<file path="src/rtl/sram_rr_arbiter.sv">
// Two-port round-robin arbiter and sequencer for a single-port SRAM with registered read data.
// One operation in flight at a time: accept (IDLE), drive SRAM (ISSUE), collect data (WAIT).
module sram_rr_arbiter #(
  parameter int ADDR_WIDTH = 4,
  parameter int WORD_WIDTH = 8
) (
  input  logic                  clk,
  input  logic                  rst_n,
  input  logic                  req0_valid,
  output logic                  req0_ready,
  input  logic                  req0_wr,
  input  logic [ADDR_WIDTH-1:0] req0_addr,
  input  logic [WORD_WIDTH-1:0] req0_wdata,
  output logic                  rsp0_valid,
  output logic [WORD_WIDTH-1:0] rsp0_rdata,
  input  logic                  req1_valid,
  output logic                  req1_ready,
  input  logic                  req1_wr,
  input  logic [ADDR_WIDTH-1:0] req1_addr,
  input  logic [WORD_WIDTH-1:0] req1_wdata,
  output logic                  rsp1_valid,
  output logic [WORD_WIDTH-1:0] rsp1_rdata,
  output logic [ADDR_WIDTH-1:0] sram_addr,
  output logic [WORD_WIDTH-1:0] sram_din,
  output logic                  sram_we,
  input  logic [WORD_WIDTH-1:0] sram_dout
);

  typedef enum logic [1:0] {
    ST_IDLE  = 2'd0,
    ST_ISSUE = 2'd1,
    ST_WAIT  = 2'd2
  } state_e;

  state_e                state_q;
  logic                  last_grant_q;
  logic                  owner_q;
  logic                  op_rd_q;

  logic                  grant0_s;
  logic                  grant1_s;
  logic                  hs0_s;
  logic                  hs1_s;
  logic                  sel_wr_s;
  logic [ADDR_WIDTH-1:0] sel_addr_s;
  logic [WORD_WIDTH-1:0] sel_wdata_s;

  // Grant: a lone requester wins; on contention the port that did not win last time goes.
  always_comb begin
    grant0_s = 1'b0;
    grant1_s = 1'b0;
    if (req0_valid && req1_valid) begin
      grant0_s = last_grant_q;
      grant1_s = ~last_grant_q;
    end else begin
      grant0_s = req0_valid;
      grant1_s = req1_valid;
    end
  end

  assign req0_ready = (state_q == ST_IDLE) & grant0_s;
  assign req1_ready = (state_q == ST_IDLE) & grant1_s;
  assign hs0_s      = req0_valid & req0_ready;
  assign hs1_s      = req1_valid & req1_ready;

  // Command mux: at most one handshake per cycle, so port 1 is picked only when it shook hands.
  always_comb begin
    if (hs1_s) begin
      sel_wr_s    = req1_wr;
      sel_addr_s  = req1_addr;
      sel_wdata_s = req1_wdata;
    end else begin
      sel_wr_s    = req0_wr;
      sel_addr_s  = req0_addr;
      sel_wdata_s = req0_wdata;
    end
  end

  // Sequencer FSM with all SRAM-facing and response outputs registered.
  always_ff @(posedge clk or negedge rst_n) begin
    if (!rst_n) begin
      state_q      <= ST_IDLE;
      last_grant_q <= 1'b1;
      owner_q      <= 1'b0;
      op_rd_q      <= 1'b0;
      sram_addr    <= '0;
      sram_din     <= '0;
      sram_we      <= 1'b1;
      rsp0_valid   <= 1'b0;
      rsp1_valid   <= 1'b0;
      rsp0_rdata   <= '0;
      rsp1_rdata   <= '0;
    end else begin
      rsp0_valid <= 1'b0;
      rsp1_valid <= 1'b0;
      case (state_q)
        ST_IDLE: begin
          if (hs0_s || hs1_s) begin
            sram_addr    <= sel_addr_s;
            sram_din     <= sel_wdata_s;
            sram_we      <= ~sel_wr_s;
            owner_q      <= hs1_s;
            last_grant_q <= hs1_s;
            op_rd_q      <= ~sel_wr_s;
            state_q      <= ST_ISSUE;
          end else begin
            sram_we <= 1'b1;
            state_q <= ST_IDLE;
          end
        end
        ST_ISSUE: begin
          sram_we <= 1'b1;
          state_q <= ST_WAIT;
        end
        ST_WAIT: begin
          sram_we <= 1'b1;
          // Read data was registered by the SRAM at the previous edge and is stable now.
          if (owner_q) begin
            rsp1_valid <= 1'b1;
            if (op_rd_q) begin
              rsp1_rdata <= sram_dout;
            end else begin
              rsp1_rdata <= rsp1_rdata;
            end
          end else begin
            rsp0_valid <= 1'b1;
            if (op_rd_q) begin
              rsp0_rdata <= sram_dout;
            end else begin
              rsp0_rdata <= rsp0_rdata;
            end
          end
          state_q <= ST_IDLE;
        end
        default: begin
          sram_we <= 1'b1;
          state_q <= ST_IDLE;
        end
      endcase
    end
  end

endmodule

</file>
<file path="config.mk">
export PLATFORM = asap7
export DESIGN_NAME = sram_rr_arbiter
export DESIGN_NICKNAME = d
export VERILOG_FILES = /design/src/rtl/sram_rr_arbiter.sv
export SDC_FILE = /design/constraint.sdc
export NUM_CORES = 1
export LEC_CHECK = 0
export BUFFER_PORTS_ARGS = -buffer_cell BUFx2_ASAP7_75t_R
export CAP_MARGIN = 25
export CORE_UTILIZATION = 56
export CORNER = TC
export CTS_BUF_LIST = BUFx8_ASAP7_75t_R
export DETAILED_ROUTE_END_ITERATION = 16
export PLACE_DENSITY = 0.88
export SLEW_MARGIN = 0
export SYNTH_ARGS = -nofsm -noshare
export SYNTH_HDL_FRONTEND = slang
export SYNTH_SLANG_ARGS = --single-unit
</file>
<file path="constraint.sdc">
# times in ps, capacitances in fF
create_clock -name clk -period 350 [get_ports clk]
set_input_delay 17.5 -clock clk [delete_from_list [all_inputs] [get_ports clk]]
set_output_delay 17.5 -clock clk [all_outputs]
set_load 0.5 [all_outputs]
</file>
==> results of run 1 <==
cells by family after synthesis:
kind of cell	count (synthesis)	synth area share
other cells	1	0.00176
simple gates	49	0.179
flops	36	0.549
compound gates	35	0.158
buf+inv	49	0.112
final cells by class:
class	instances	area [sq um]	share of cell area
clock buffers	6	1.05	0.0311
inverters	39	1.75	0.0518
multi-input cells	84	8.37	0.248
tie cells	36	1.57	0.0466
clock inverters	2	0.0875	0.00259
well taps	48	1.40	0.0414
repair buffers	81	5.92	0.175
flip-flops and latches	36	13.6	0.404
sequential cells by signal, summed over array words and instances (netlist names):
name,cells
last_grant_q,1
op_rd_q,1
owner_q,1
rsp0_rdata,8
rsp0_valid,1
rsp1_rdata,8
rsp1_valid,1
sram_addr,4
sram_din,8
sram_we,1
state_q,2
worst max-delay path, cell delays in order (launching register included):
cell and delay [ps]:
DFFASRHQNx1_ASAP7_75t_R 75, AND3x4_ASAP7_75t_R 36, OAI21x1_ASAP7_75t_R 44, INVx4_ASAP7_75t_R 38, BUFx2_ASAP7_75t_R 27
final timing paths:
kind / from / end / slack (ps) / cells after the start
setup / recovery: state_q[1] / req1_ready / 63 / 4
hold / removal: rst_n / rsp1_rdata[7] / -5 / 1
setup reg to reg: state_q[1] / sram_din[6] / 87 / 5
hold reg to reg: owner_q / owner_q / 67 / 1
max in group asynchronous: rst_n / last_grant_q / 282 / 1
min in group clk: req1_wr / op_rd_q / 6 / 3
power by group through the flow:
stage                     sequential (mW)  clock (mW)  combinational (mW)
after floorplan                     0.250           0               0.209
after global placement              0.253           0               0.273
after detailed placement            0.255           0               0.277
after CTS                           0.252      0.0999               0.281
after global routing                0.255       0.104               0.294
final                               0.252      0.0992               0.279
Yosys cell counts:
master and number:
AND2x2_ASAP7_75t_R 2, AND3x1_ASAP7_75t_R 3, AND3x4_ASAP7_75t_R 1, AOI21x1_ASAP7_75t_R 1, AOI221x1_ASAP7_75t_R 1, BUFx2_ASAP7_75t_R 1
BUFx3_ASAP7_75t_R 6, BUFx6f_ASAP7_75t_R 3, DFFASRHQNx1_ASAP7_75t_R 36, INVx1_ASAP7_75t_R 38, INVx4_ASAP7_75t_R 1, NAND2x1_ASAP7_75t_R 16
OA211x2_ASAP7_75t_R 13, OA21x2_ASAP7_75t_R 17, OAI21x1_ASAP7_75t_R 3, OR3x1_ASAP7_75t_R 24, OR4x1_ASAP7_75t_R 3, TIEHIx1_ASAP7_75t_R 1
per-stage QoR:
stage | hold slack, ps | area (sq um) | utilization
3_5_place_dp | 34.3 | 31.9 | 0.748
6_report | -4.82 | 33.8 | 0.792
3_3_place_gp | 33.8 | 31.9 | 0.748
4_1_cts | 0.153 | 33.8 | 0.792
2_1_floorplan | -9.17 | 26.4 | -
5_1_grt | 0.446 | 33.8 | 0.792
metal layers:
layer | vias up | GRT usage | routed length [um] | part of all wire
M3 | 141 | 0.155 | 226 | 0.47
M6 | 0 | 0 | 0 | 0
M7 | - | 0 | 0 | 0
M1 | 733 | - | - | -
M4 | 30 | 0.0414 | 60 | 0.12
M5 | 0 | 0.0410 | 27 | 0.056
M2 | 1021 | 0.170 | 171 | 0.35
==> results.rst, run 1 <==
.. list-table::
   :header-rows: 1

   * - Metric
     - Value
   * - Number of antenna cells inserted
     - 0
   * - Cell variety after synth
     - 18
   * - Maximum net fanout on the critical path
     - 15
   * - Number of placed I/O pins
     - around 70
   * - Vias after detailed routing
     - roughly 1900
   * - First-pass GRT wire length
     - approximately 800 um
   * - Number of buffers added to fix hold violations after cts
     - 10
   * - Design internal power
     - between 0.4 and 0.5 mW
   * - Type of the tightest min-delay check
     - input port to asynchronous set/reset pin
   * - Total number of nets in the final design
     - ~320
   * - Worst slack at placement
     - around 88 ps
   * - Root buffer cell
     - BUFx8_ASAP7_75t_R
   * - Buffers on Ports
     - 70
   * - Total clock sinks
     - 36
   * - Weighted congestion reported at the end of routability-driven placement
     - between 0.5 and 0.6
   * - Detailed-router iteration count before antenna repair
     - 2
   * - Most common cell after layout, fill and taps aside
     - BUFx2_ASAP7_75t_R
   * - Number of synthesis warnings
     - 1
   * - Portion of total power attributed to combinational logic
     - 0.443
   * - Flip-flop and latch count after synthesis
     - 36
   * - Flop pwr share
     - 0.400
   * - Switching share of power
     - 0.318
   * - Share of final-layout standard cells stronger than drive strength 1
     - 0.426
   * - Die area
     - around 75 sq um
   * - Count of unresolved DRC violations after routing
     - 0
   * - Maximum number of pins on one net before global-route repair
     - 37
   * - Slew margin rel.
     - 0.507
   * - Fraction of post-synthesis cell area in the top cell type by area
     - 0.549
   * - Outcome
     - finished with violations
   * - Element type at the critical path end
     - output pin
   * - Share of the clock period used by the worst path
     - 0.821
   * - CTS Buf Count
     - 5
   * - Leading area contributor after synthesis
     - DFFASRHQNx1_ASAP7_75t_R
   * - Starting DRC count in detailed routing
     - 26
   * - Number of standard cells in the layout, taps in and fillers out
     - around 330
   * - Post-detailed-routing wire length
     - about 490 um
   * - Antenna Violating Nets Remaining
     - 0
   * - Clock latency at the later pin of the worst-skew pair
     - around 46 ps
   * - Clock Power Share
     - 0.158
   * - Netlist Area Pre-Place
     - 24.8 sq um
   * - Worst Slack Setup Final
     - between 60 and 70 ps
   * - Buffer levels on the longest clock path
     - 2
   * - Highest-count cells in the layout ignoring fill and taps
     - BUFx2_ASAP7_75t_R, INVx1_ASAP7_75t_R, DFFASRHQNx1_ASAP7_75t_R, TIEHIx1_ASAP7_75t_R, OR3x1_ASAP7_75t_R
   * - Vias in the first global route
     - ~1800
   * - Final total negative setup slack
     - 0 ps
   * - Register clock-pin slew on the reported worst setup and hold paths
     - around 14 ps
   * - Shortest period the worst path allows
     - around 290 ps
   * - Post-cts gate resize count
     - 0
   * - Worst setup skew after layout
     - approximately 1.9 ps
   * - Die Y-Extent
     - between 8 and 9 um
   * - Critical Path Start Type
     - flop
   * - RSZ-0062 raised after global routing
     - no
   * - Sw power
     - 0.200 mW
   * - Post-detailed-route via-to-cell ratio
     - around 5.8
   * - Total of endpoints with negative setup slack in the final report
     - 0
   * - Clock tree from TritonCTS
     - built
   * - Synth-to-Final Area Change
     - 36.0%
   * - Placed cell count
     - around 310
   * - Max-slew violation count
     - 0
   * - Number of rows created at floorplan
     - 24
   * - Total routing resource utilization after global routing
     - 0.0823
   * - Final hold violation count
     - 12
   * - Average detailed-routed wire length per instance
     - 1.46 um
   * - Width of the die
     - a little under 9 um
   * - Post-layout power
     - roughly 0.63 mW
   * - Dpl hpwl
     - 369 um
   * - Most area-consuming cells after synthesis
     - DFFASRHQNx1_ASAP7_75t_R, OR3x1_ASAP7_75t_R, OA21x2_ASAP7_75t_R, INVx1_ASAP7_75t_R, OA211x2_ASAP7_75t_R
   * - Starting utilization of the core area
     - 0.582
   * - Arrival time of data at the critical path endpoint
     - around 270 ps
   * - Sequential area share after synthesis
     - 0.549
   * - Maximum ir drop on the vdd rail
     - roughly 0.0040 V
   * - Worst setup path class
     - flop to output pin
   * - Max_cap viols
     - 0
   * - Failing checks
     - negative hold slack
   * - Critical Path RT
     - around 330 ps
   * - Global route overflow
     - 0
   * - Core area
     - approximately 43 sq um
   * - Fill cells
     - 231
   * - H-tree levels
     - 2
   * - Highest achievable clock rate
     - ~3500 MHz
   * - Number of cells produced by synthesis
     - 170
   * - Worst hold slack across all endpoints
     - -4.82 ps
   * - Leakage
     - 21.7 nW
   * - Power Density
     - roughly 19000 mW/mm^2
   * - Synthesized area divided by synthesized cell count
     - 0.146 sq um
   * - Pin slew with the least headroom to its limit
     - about 160 ps
   * - Buffers inserted during post-CTS setup optimization
     - 0
(Power assumes the default switching activity.)
==> inputs of run 2 (changes only) <==
--- a/config.mk
+++ b/config.mk
@@ -5,13 +5,14 @@
 export SDC_FILE = /design/constraint.sdc
 export NUM_CORES = 1
 export LEC_CHECK = 0
+export ABC_AREA = 1
 export BUFFER_PORTS_ARGS = -buffer_cell BUFx2_ASAP7_75t_R
 export CAP_MARGIN = 25
-export CORE_UTILIZATION = 56
+export CORE_UTILIZATION = 53
 export CORNER = TC
 export CTS_BUF_LIST = BUFx8_ASAP7_75t_R
 export DETAILED_ROUTE_END_ITERATION = 16
-export PLACE_DENSITY = 0.88
+export PLACE_DENSITY = 0.83
 export SLEW_MARGIN = 0
 export SYNTH_ARGS = -nofsm -noshare
 export SYNTH_HDL_FRONTEND = slang
==> constraint.sdc (replaced) <==
# times in ps, capacitances in fF
create_clock -name clk -period 270 [get_ports clk]
set_input_delay 13.5 -clock clk [delete_from_list [all_inputs] [get_ports clk]]
set_output_delay 13.5 -clock clk [all_outputs]
set_load 0.5 [all_outputs]
==> run 2 against run 1 <==
The flow now finishes without violations; synthesized cell count up 23%; first-iteration DRC count up 27%; register-to-register slack worse by 50 ps; routed wire length up 13%; core utilization down 3.7 points; clock-buffer cell count down 1; critical endpoint is now rsp0_rdata[1]; combinational power up 45%; worst setup slack worse by 26 ps; largest cell class unchanged.
==> results.rst, run 2 <==
.. list-table::
   :header-rows: 1

   * - Metric
     - Value
   * - Post-Layout Inst Area
     - 38.6 sq um (+14%)
   * - Number of cells produced by synthesis
     - 209 (+23%)
   * - Number of rows created at floorplan
     - 26 (+8.3%)
   * - Highest achievable clock rate
     - 4300 MHz
   * - Vias in the first global route
     - 2172 (+21%)
   * - Element type at the critical path end
     - flop
   * - RSZ-0062 raised after global routing
     - no
   * - Sequential area share after synthesis
     - 0.481 (-0.0683)
   * - Starting utilization of the core area
     - 0.554 (-0.0275)
   * - Top post-synthesis cells by count
     - INVx1_ASAP7_75t_R, NAND2x1_ASAP7_75t_R, OAI21x1_ASAP7_75t_R
   * - Shortest period the worst path allows
     - 233 ps
   * - Total of endpoints with negative setup slack in the final report
     - 0 (unchanged)
   * - Dpl hpwl
     - 416 um (+13%)
   * - Fraction of post-synthesis cell area in the top cell type by area
     - 0.481 (-0.0683)
   * - Arrival time of data at the critical path endpoint
     - 259 ps (-11 ps)
   * - Design internal power
     - 0.512 mW (+19%)
   * - First-pass GRT wire length
     - 942 um (+18%)
   * - Total clock sinks
     - 36 (unchanged)
   * - Post-detailed-route via-to-cell ratio
     - 5.24 (-9.7%)
   * - Worst hold slack across all endpoints
     - 1.32 ps (+6.14 ps)
   * - Hold Path Origin
     - req0_wdata[2]
   * - Final total negative setup slack
     - 0 ps (unchanged)
   * - Number of synthesis warnings
     - 1 (unchanged)
   * - Width of the die
     - 9.32 um (+7.6%)
   * - Highest-count cells in the layout ignoring fill and taps
     - BUFx2_ASAP7_75t_R, INVx1_ASAP7_75t_R, NAND2x1_ASAP7_75t_R, OAI21x1_ASAP7_75t_R
   * - Slew margin rel.
     - 0.583 (+0.0760)
   * - Critical Path RT
     - 296 ps (-36 ps)
   * - Buffers inserted during post-CTS setup optimization
     - 0 (unchanged)
   * - Flip-flop and latch count after synthesis
     - 36 (unchanged)
   * - Vias after detailed routing
     - 2068 (+7.4%)
   * - Pin slew with the least headroom to its limit
     - 133 ps (-24.3 ps)
   * - Count of unresolved DRC violations after routing
     - 0 (unchanged)
   * - Max_cap viols
     - 0 (unchanged)
   * - Hold Path End
     - sram_din[2]
   * - Power Density
     - 21700 mW/mm^2 (+16%)
   * - Die Y-Extent
     - 9.32 um (+7.6%)
   * - Post-cts gate resize count
     - 0 (unchanged)
   * - Leading area contributor after synthesis
     - DFFASRHQNx1_ASAP7_75t_R
   * - Clock Power Share
     - 0.139 (-0.019)
   * - FF-to-FF End
     - rsp0_rdata[1]
   * - Share of the clock period used by the worst path
     - 0.862
   * - Maximum ir drop on the vdd rail
     - 0.00531 V (+34%)
   * - Total routing resource utilization after global routing
     - 0.0837 (+0.00137)
   * - Synthesized area divided by synthesized cell count
     - 0.136 sq um (-7.1%)
   * - Biggest regs
     - rsp0_rdata x8, rsp1_rdata x8, sram_din x8
   * - Outcome
     - complete, no violations
   * - Portion of total power attributed to combinational logic
     - 0.483 (+0.040)
   * - Antenna Violating Nets Remaining
     - 0 (unchanged)
   * - Launch point of the critical path
     - state_q[1]
   * - Worst R2R Start
     - state_q[1]
   * - Critical Path Start Type
     - flop
   * - Worst Reg2Reg Path Length in Cells
     - 4 (-1)
   * - Clock latency at the later pin of the worst-skew pair
     - 47 ps (about the same)
   * - Weighted congestion reported at the end of routability-driven placement
     - 0.509 (-1.3%)
   * - Type of the tightest min-delay check
     - input port to flop
   * - Register clock-pin slew on the reported worst setup and hold paths
     - 15 ps (about the same)
   * - Netlist Area Pre-Place
     - 28.4 sq um (+14%)
   * - Core area
     - 51.2 sq um (+20%)
   * - Number of placed I/O pins
     - 71 (unchanged)
   * - Number of antenna cells inserted
     - 0 (unchanged)
   * - CTS Buf Count
     - 5 (unchanged)
   * - Post-detailed-routing wire length
     - 550 um (+13%)
   * - Detailed-router iteration count before antenna repair
     - 3 (+1)
   * - Maximum net fanout on the critical path
     - 16 (+1)
   * - Buffers on Ports
     - 70 (unchanged)
   * - Total number of nets in the final design
     - 381 (+19%)
   * - Number of buffers added to fix hold violations after cts
     - 26 (+16)
   * - Sw power
     - 0.326 mW (+63%)
   * - Maximum number of pins on one net before global-route repair
     - 18 (-51%)
   * - Worst setup path class
     - flop to flop
   * - Leakage
     - 24.7 nW (+14%)
   * - Max-slew violation count
     - 0 (unchanged)
   * - Worst setup skew after layout
     - 1.95 ps (+0.0537 ps)
   * - H-tree levels
     - 2 (unchanged)
   * - Most common cell after layout, fill and taps aside
     - BUFx2_ASAP7_75t_R
   * - Register-to-register path setup slack
     - 37 ps (-50 ps)
   * - Root buffer cell
     - BUFx8_ASAP7_75t_R
   * - Switching share of power
     - 0.390 (+0.0719)
   * - Final hold violation count
     - 0 (-12)
   * - Global route overflow
     - 0 (unchanged)
   * - Flop pwr share
     - 0.378 (-0.022)
   * - Synth-to-Final Area Change
     - 36.1% (about the same)
   * - Post-synthesis async set-or-reset flop share
     - 1.00 (unchanged)
   * - Clock tree from TritonCTS
     - built
   * - Starting DRC count in detailed routing
     - 33 (+27%)
   * - Cell with the most instances after synthesis
     - INVx1_ASAP7_75t_R
   * - Most area-consuming cells after synthesis
     - DFFASRHQNx1_ASAP7_75t_R, OAI21x1_ASAP7_75t_R, NAND2x1_ASAP7_75t_R, INVx1_ASAP7_75t_R, NOR2x1_ASAP7_75t_R
   * - Worst Hold Depth
     - 5
   * - Cell variety after synth
     - 20 (+2)
   * - Average detailed-routed wire length per instance
     - 1.39 um (-4.7%)
   * - Die area
     - 86.8 sq um (+16%)
   * - Buffer levels on the longest clock path
     - 2 (unchanged)
   * - DP Area
     - 35.7 sq um (+12%)
   * - Share of final-layout standard cells stronger than drive strength 1
     - 0.329 (-0.0966)
   * - Flip-flop cell with the highest count after synthesis
     - DFFASRHQNx1_ASAP7_75t_R
## run 2: cell types whose count changed in the layout (fill, tap and decap cells not counted), sizes merged, moves of 3 or more
| cell | previous run | this run |
|---|---|---|
| NOR2 | 0 | 13 |
| OR4 | 3 | 0 |
| INV | 41 | 55 |
| OAI21 | 3 | 42 |
| NAND2 | 16 | 42 |
| OA21 | 17 | 0 |
| BUF | 87 | 106 |
| OA211 | 13 | 1 |
| OR3 | 24 | 1 |
## run 2: logic make-up (layout without fill, tap and decap cells)
logic type | count (synthesis) | after routing | synth area share
buffers and inverters | 62 | 161 | 0.127
AOI/OAI and AO/OA | 48 | 48 | 0.195
other | 1 | 36 | 0.00154
DFF | 36 | 36 | 0.481
and+or+nand+nor | 62 | 62 | 0.195
## run 2: stage by stage
| stage | worst slack (ps) | std cells | total power, mW | util |
|---|---|---|---|---|
| finish | 37.2 | 395 | 0.838 | 0.754 |
| global route | 29.1 | 395 | 0.873 | 0.754 |
| CTS | 39.3 | 395 | 0.844 | 0.754 |
| detailed placement | 39.7 | 362 | 0.720 | 0.698 |
| global placement | 42.2 | 362 | 0.714 | 0.698 |
| floorplan | 42.9 | 244 | 0.621 | - |
## run 2: layer usage
layer  vias to the layer above  wire length (um)  part of all wire  global-route usage
M7                           -                 0                 0                   0
M6                           0                 0                 0                   0
M5                           0                26             0.047              0.0313
M4                          33                74              0.13              0.0455
M3                         144               273              0.50               0.171
M2                        1041               175              0.32               0.163
M1                         850                 -                 -                   -
## run 2: worst max path at each step
stage	to	slack, ps	cells after the start
floorplan	rsp0_rdata[4]	43	6
global placement	rsp0_rdata[6]	42	4
detailed placement	rsp0_rdata[7]	40	4
CTS	rsp0_rdata[1]	39	4
global route	rsp0_rdata[1]	29	4
finish	rsp0_rdata[1]	37	4
## run 2: final cells by class
class                           count  area [sq um]
Sequential cell                    36          13.6
Multi-Input combinational cell    110          11.1
Fill cell                         276          12.6
Tie cell                           36          1.57
Tap cell                           52          1.52
Timing Repair Buffer              101          7.44
Clock inverter                      2         0.102
Inverter                           53          2.38
Clock buffer                        5         0.875
## run 2: power groups by stage
stage	sequential, mW	clock (mW)	combinational [mW]
detailed placement	0.320	0	0.400
floorplan	0.316	0	0.306
CTS	0.317	0.117	0.410
finish	0.316	0.117	0.405
global placement	0.319	0	0.395
global route	0.321	0.122	0.430
## run 2: critical path: stages, from the launching register on
cell and delay [ps]:
DFFASRHQNx1_ASAP7_75t_R 66, INVx1_ASAP7_75t_R 30, AND4x2_ASAP7_75t_R 77, NAND2x1_ASAP7_75t_R 22
OAI21x1_ASAP7_75t_R 11
==> inputs of run 3 (changes only) <==
--- a/config.mk
+++ b/config.mk
@@ -7,13 +7,14 @@
 export LEC_CHECK = 0
 export ABC_AREA = 1
 export BUFFER_PORTS_ARGS = -buffer_cell BUFx2_ASAP7_75t_R
-export CAP_MARGIN = 25
+export CAP_MARGIN = 10
 export CORE_UTILIZATION = 53
 export CORNER = TC
 export CTS_BUF_LIST = BUFx8_ASAP7_75t_R
 export DETAILED_ROUTE_END_ITERATION = 16
 export PLACE_DENSITY = 0.83
-export SLEW_MARGIN = 0
+export SETUP_SLACK_MARGIN = 40.0
+export SLEW_MARGIN = 20
 export SYNTH_ARGS = -nofsm -noshare
 export SYNTH_HDL_FRONTEND = slang
 export SYNTH_SLANG_ARGS = --single-unit
==> run 3 against run 2 <==
Die area stayed put; register-to-register slack better by 12 ps; routed wire length is 2.4% higher.
==> results.rst, run 3 (same netlist as run 2, synthesis figures left out) <==
.. list-table::
   :header-rows: 1

   * - Metric
     - Value
   * - Average detailed-routed wire length per instance
     - 1.39 um (-0.16%)
   * - Sw power
     - 0.331 mW (+1.5%)
   * - Total of endpoints with negative setup slack in the final report
     - 0 (unchanged)
   * - First-pass GRT wire length
     - 945 um (+0.32%)
   * - Worst Hold Depth
     - 5 (unchanged)
   * - Post-Layout Inst Area
     - 39.6 sq um (+2.6%)
   * - Buffers on Ports
     - 70 (unchanged)
   * - Share of final-layout standard cells stronger than drive strength 1
     - 0.348 (+0.0190)
   * - RSZ-0062 raised after global routing
     - no
   * - Switching share of power
     - 0.385 (-0.00435)
   * - Worst Slack Setup Final
     - 44.2 ps (+6.98 ps)
   * - Critical Path RT
     - 257 ps (-40 ps)
   * - Biggest regs
     - rsp0_rdata x8, rsp1_rdata x8, sram_din x8
   * - Final total negative setup slack
     - 0 ps (unchanged)
   * - Clock latency at the later pin of the worst-skew pair
     - 47 ps (about the same)
   * - DP Area
     - 35.7 sq um (unchanged)
   * - Portion of total power attributed to combinational logic
     - 0.496 (+0.013)
   * - Post-cts gate resize count
     - 0 (unchanged)
   * - Number of standard cells in the layout, taps in and fillers out
     - 405 (+2.5%)
   * - Dpl hpwl
     - 416 um (unchanged)
   * - FF-to-FF End
     - sram_we
   * - Number of antenna cells inserted
     - 0 (unchanged)
   * - Max-slew violation count
     - 0 (unchanged)
   * - Critical Path Start Type
     - flop
   * - Highest achievable clock rate
     - 4430 MHz (+3.1%)
   * - Total clock sinks
     - 36 (unchanged)
   * - Maximum net fanout on the critical path
     - 3 (-13)
   * - Share of the clock period used by the worst path
     - 0.836 (-0.0258)
   * - Global route overflow
     - 0 (unchanged)
   * - Hold Path Origin
     - req0_wdata[2]
   * - Clock tree from TritonCTS
     - built
   * - Detailed-router iteration count before antenna repair
     - 3 (unchanged)
   * - Core area
     - 51.2 sq um (unchanged)
   * - Synth-to-Final Area Change
     - 39.6%
   * - Worst setup skew after layout
     - 1.87 ps (-0.0735 ps)
   * - Design internal power
     - 0.529 mW (+3.4%)
   * - Total routing resource utilization after global routing
     - 0.0838 (+0.000166)
   * - Maximum number of pins on one net before global-route repair
     - 18 (unchanged)
   * - Die area
     - 86.8 sq um (unchanged)
   * - Shortest period the worst path allows
     - 226 ps (-6.98 ps)
   * - Clock Power Share
     - 0.136 (-0.003)
   * - Number of placed I/O pins
     - 71 (unchanged)
   * - Placed cell count
     - 362 (unchanged)
   * - Power Density
     - 21700 mW/mm^2 (+0.10%)
   * - Maximum ir drop on the vdd rail
     - 0.00534 V (+0.51%)
   * - Post-detailed-routing wire length
     - 563 um (+2.4%)
   * - Starting DRC count in detailed routing
     - 27 (-18%)
   * - Post-layout power
     - 0.861 mW (+2.7%)
   * - Arrival time of data at the critical path endpoint
     - 212 ps (-47 ps)
   * - Width of the die
     - 9.32 um (unchanged)
   * - Element type at the critical path end
     - output pin
   * - H-tree levels
     - 2 (unchanged)
   * - Leakage
     - 26.7 nW (+8.0%)
   * - Worst R2R Start
     - last_grant_q
   * - Pin slew with the least headroom to its limit
     - 133 ps (-0.621 ps)
   * - Highest-count cells in the layout ignoring fill and taps
     - BUFx2_ASAP7_75t_R, INVx1_ASAP7_75t_R, NAND2x1_ASAP7_75t_R, OAI21x1_ASAP7_75t_R
   * - Register-to-register path setup slack
     - 50 ps (+12 ps)
   * - Worst slack at placement
     - 39.7 ps (unchanged)
   * - Most common cell after layout, fill and taps aside
     - BUFx2_ASAP7_75t_R
   * - Vias after detailed routing
     - 2123 (+2.7%)
   * - Register clock-pin slew on the reported worst setup and hold paths
     - 15 ps (about the same)
   * - Buffer levels on the longest clock path
     - 2 (unchanged)
   * - CTS Buf Count
     - 5 (unchanged)
   * - Starting utilization of the core area
     - 0.554 (unchanged)
   * - Vias in the first global route
     - 2186 (+0.64%)
   * - Type of the tightest min-delay check
     - input port to flop
   * - Post-detailed-route via-to-cell ratio
     - 5.24 (+0.12%)
   * - Outcome
     - complete, no violations
   * - Number of rows created at floorplan
     - 26 (unchanged)
   * - Root buffer cell
     - BUFx8_ASAP7_75t_R
   * - Total number of nets in the final design
     - 391 (+2.6%)
   * - Slew margin rel.
     - 0.585 (+0.00194)
   * - Worst hold slack across all endpoints
     - 1.29 ps (-0.0356 ps)
   * - Hold Path End
     - sram_din[2]
   * - Max_cap viols
     - 0 (unchanged)
   * - Flop pwr share
     - 0.368 (-0.010)
   * - Antenna Violating Nets Remaining
     - 0 (unchanged)
   * - Worst Reg2Reg Path Length in Cells
     - 4 (unchanged)
   * - Final core utilization
     - 0.774 (+0.0194)
   * - Final hold violation count
     - 0 (unchanged)
   * - Worst setup path class
     - flop to output pin
   * - Weighted congestion reported at the end of routability-driven placement
     - 0.509 (unchanged)
   * - Die Y-Extent
     - 9.32 um (unchanged)
   * - Count of unresolved DRC violations after routing
     - 0 (unchanged)
[run 3: worst max-delay path: stages (launching register included)]
cell and delay (ps):
DFFASRHQNx1_ASAP7_75t_R 66, INVx1_ASAP7_75t_R 24, AOI21x1_ASAP7_75t_R 14, NAND2x1_ASAP7_75t_R 19
INVx1_ASAP7_75t_R 18, BUFx2_ASAP7_75t_R 23
[run 3: area by class of cell]
class,count,area (sq um)
Timing Repair Buffer,111,8.43
Clock buffer,5,0.875
Clock inverter,2,0.102
Inverter,53,2.38
Sequential cell,36,13.6
Tap cell,52,1.52
Tie cell,36,1.57
Fill cell,272,11.6
Multi-Input combinational cell,110,11.1
[run 3: power groups by stage]
| stage | registers (mW) | logic, mW | clock network [mW] |
|---|---|---|---|
| after floorplan | 0.316 | 0.306 | 0 |
| after global placement | 0.319 | 0.395 | 0 |
| after detailed placement | 0.320 | 0.400 | 0 |
| after CTS | 0.317 | 0.415 | 0.117 |
| after global routing | 0.321 | 0.452 | 0.122 |
| final | 0.317 | 0.427 | 0.117 |
[run 3: worst max-delay path by stage]
stage | slack [ps] | depth (start not counted) | to | startpoint
after floorplan | 43 | 6 | rsp0_rdata[4] | state_q[1]
after global routing | 41 | 5 | req1_ready | last_grant_q
after detailed placement | 40 | 4 | rsp0_rdata[7] | state_q[1]
final | 44 | 5 | req1_ready | last_grant_q
after CTS | 42 | 4 | rsp1_rdata[7] | state_q[1]
after global placement | 42 | 4 | rsp0_rdata[6] | state_q[1]
[run 3: timing repair]
item | in CTS | in global routing
setup buffers | 2 | 8
gates cloned | 0 | 0
endpoints found under the hold margin | 52 | 0
hold buffers | 26 | 0
endpoints found under the setup margin | 2 | 20
pin swaps | 1 | 1
[run 3: metal layers]
layer | GRT usage | part of all wire | vias to the layer above | routed length [um]
M1 | - | - | 870 | -
M6 | 0 | 0 | 0 | 0
M3 | 0.172 | 0.50 | 151 | 281
M7 | 0 | 0 | - | 0
M4 | 0.0455 | 0.13 | 34 | 74
M2 | 0.163 | 0.32 | 1068 | 181
M5 | 0.0313 | 0.046 | 0 | 26
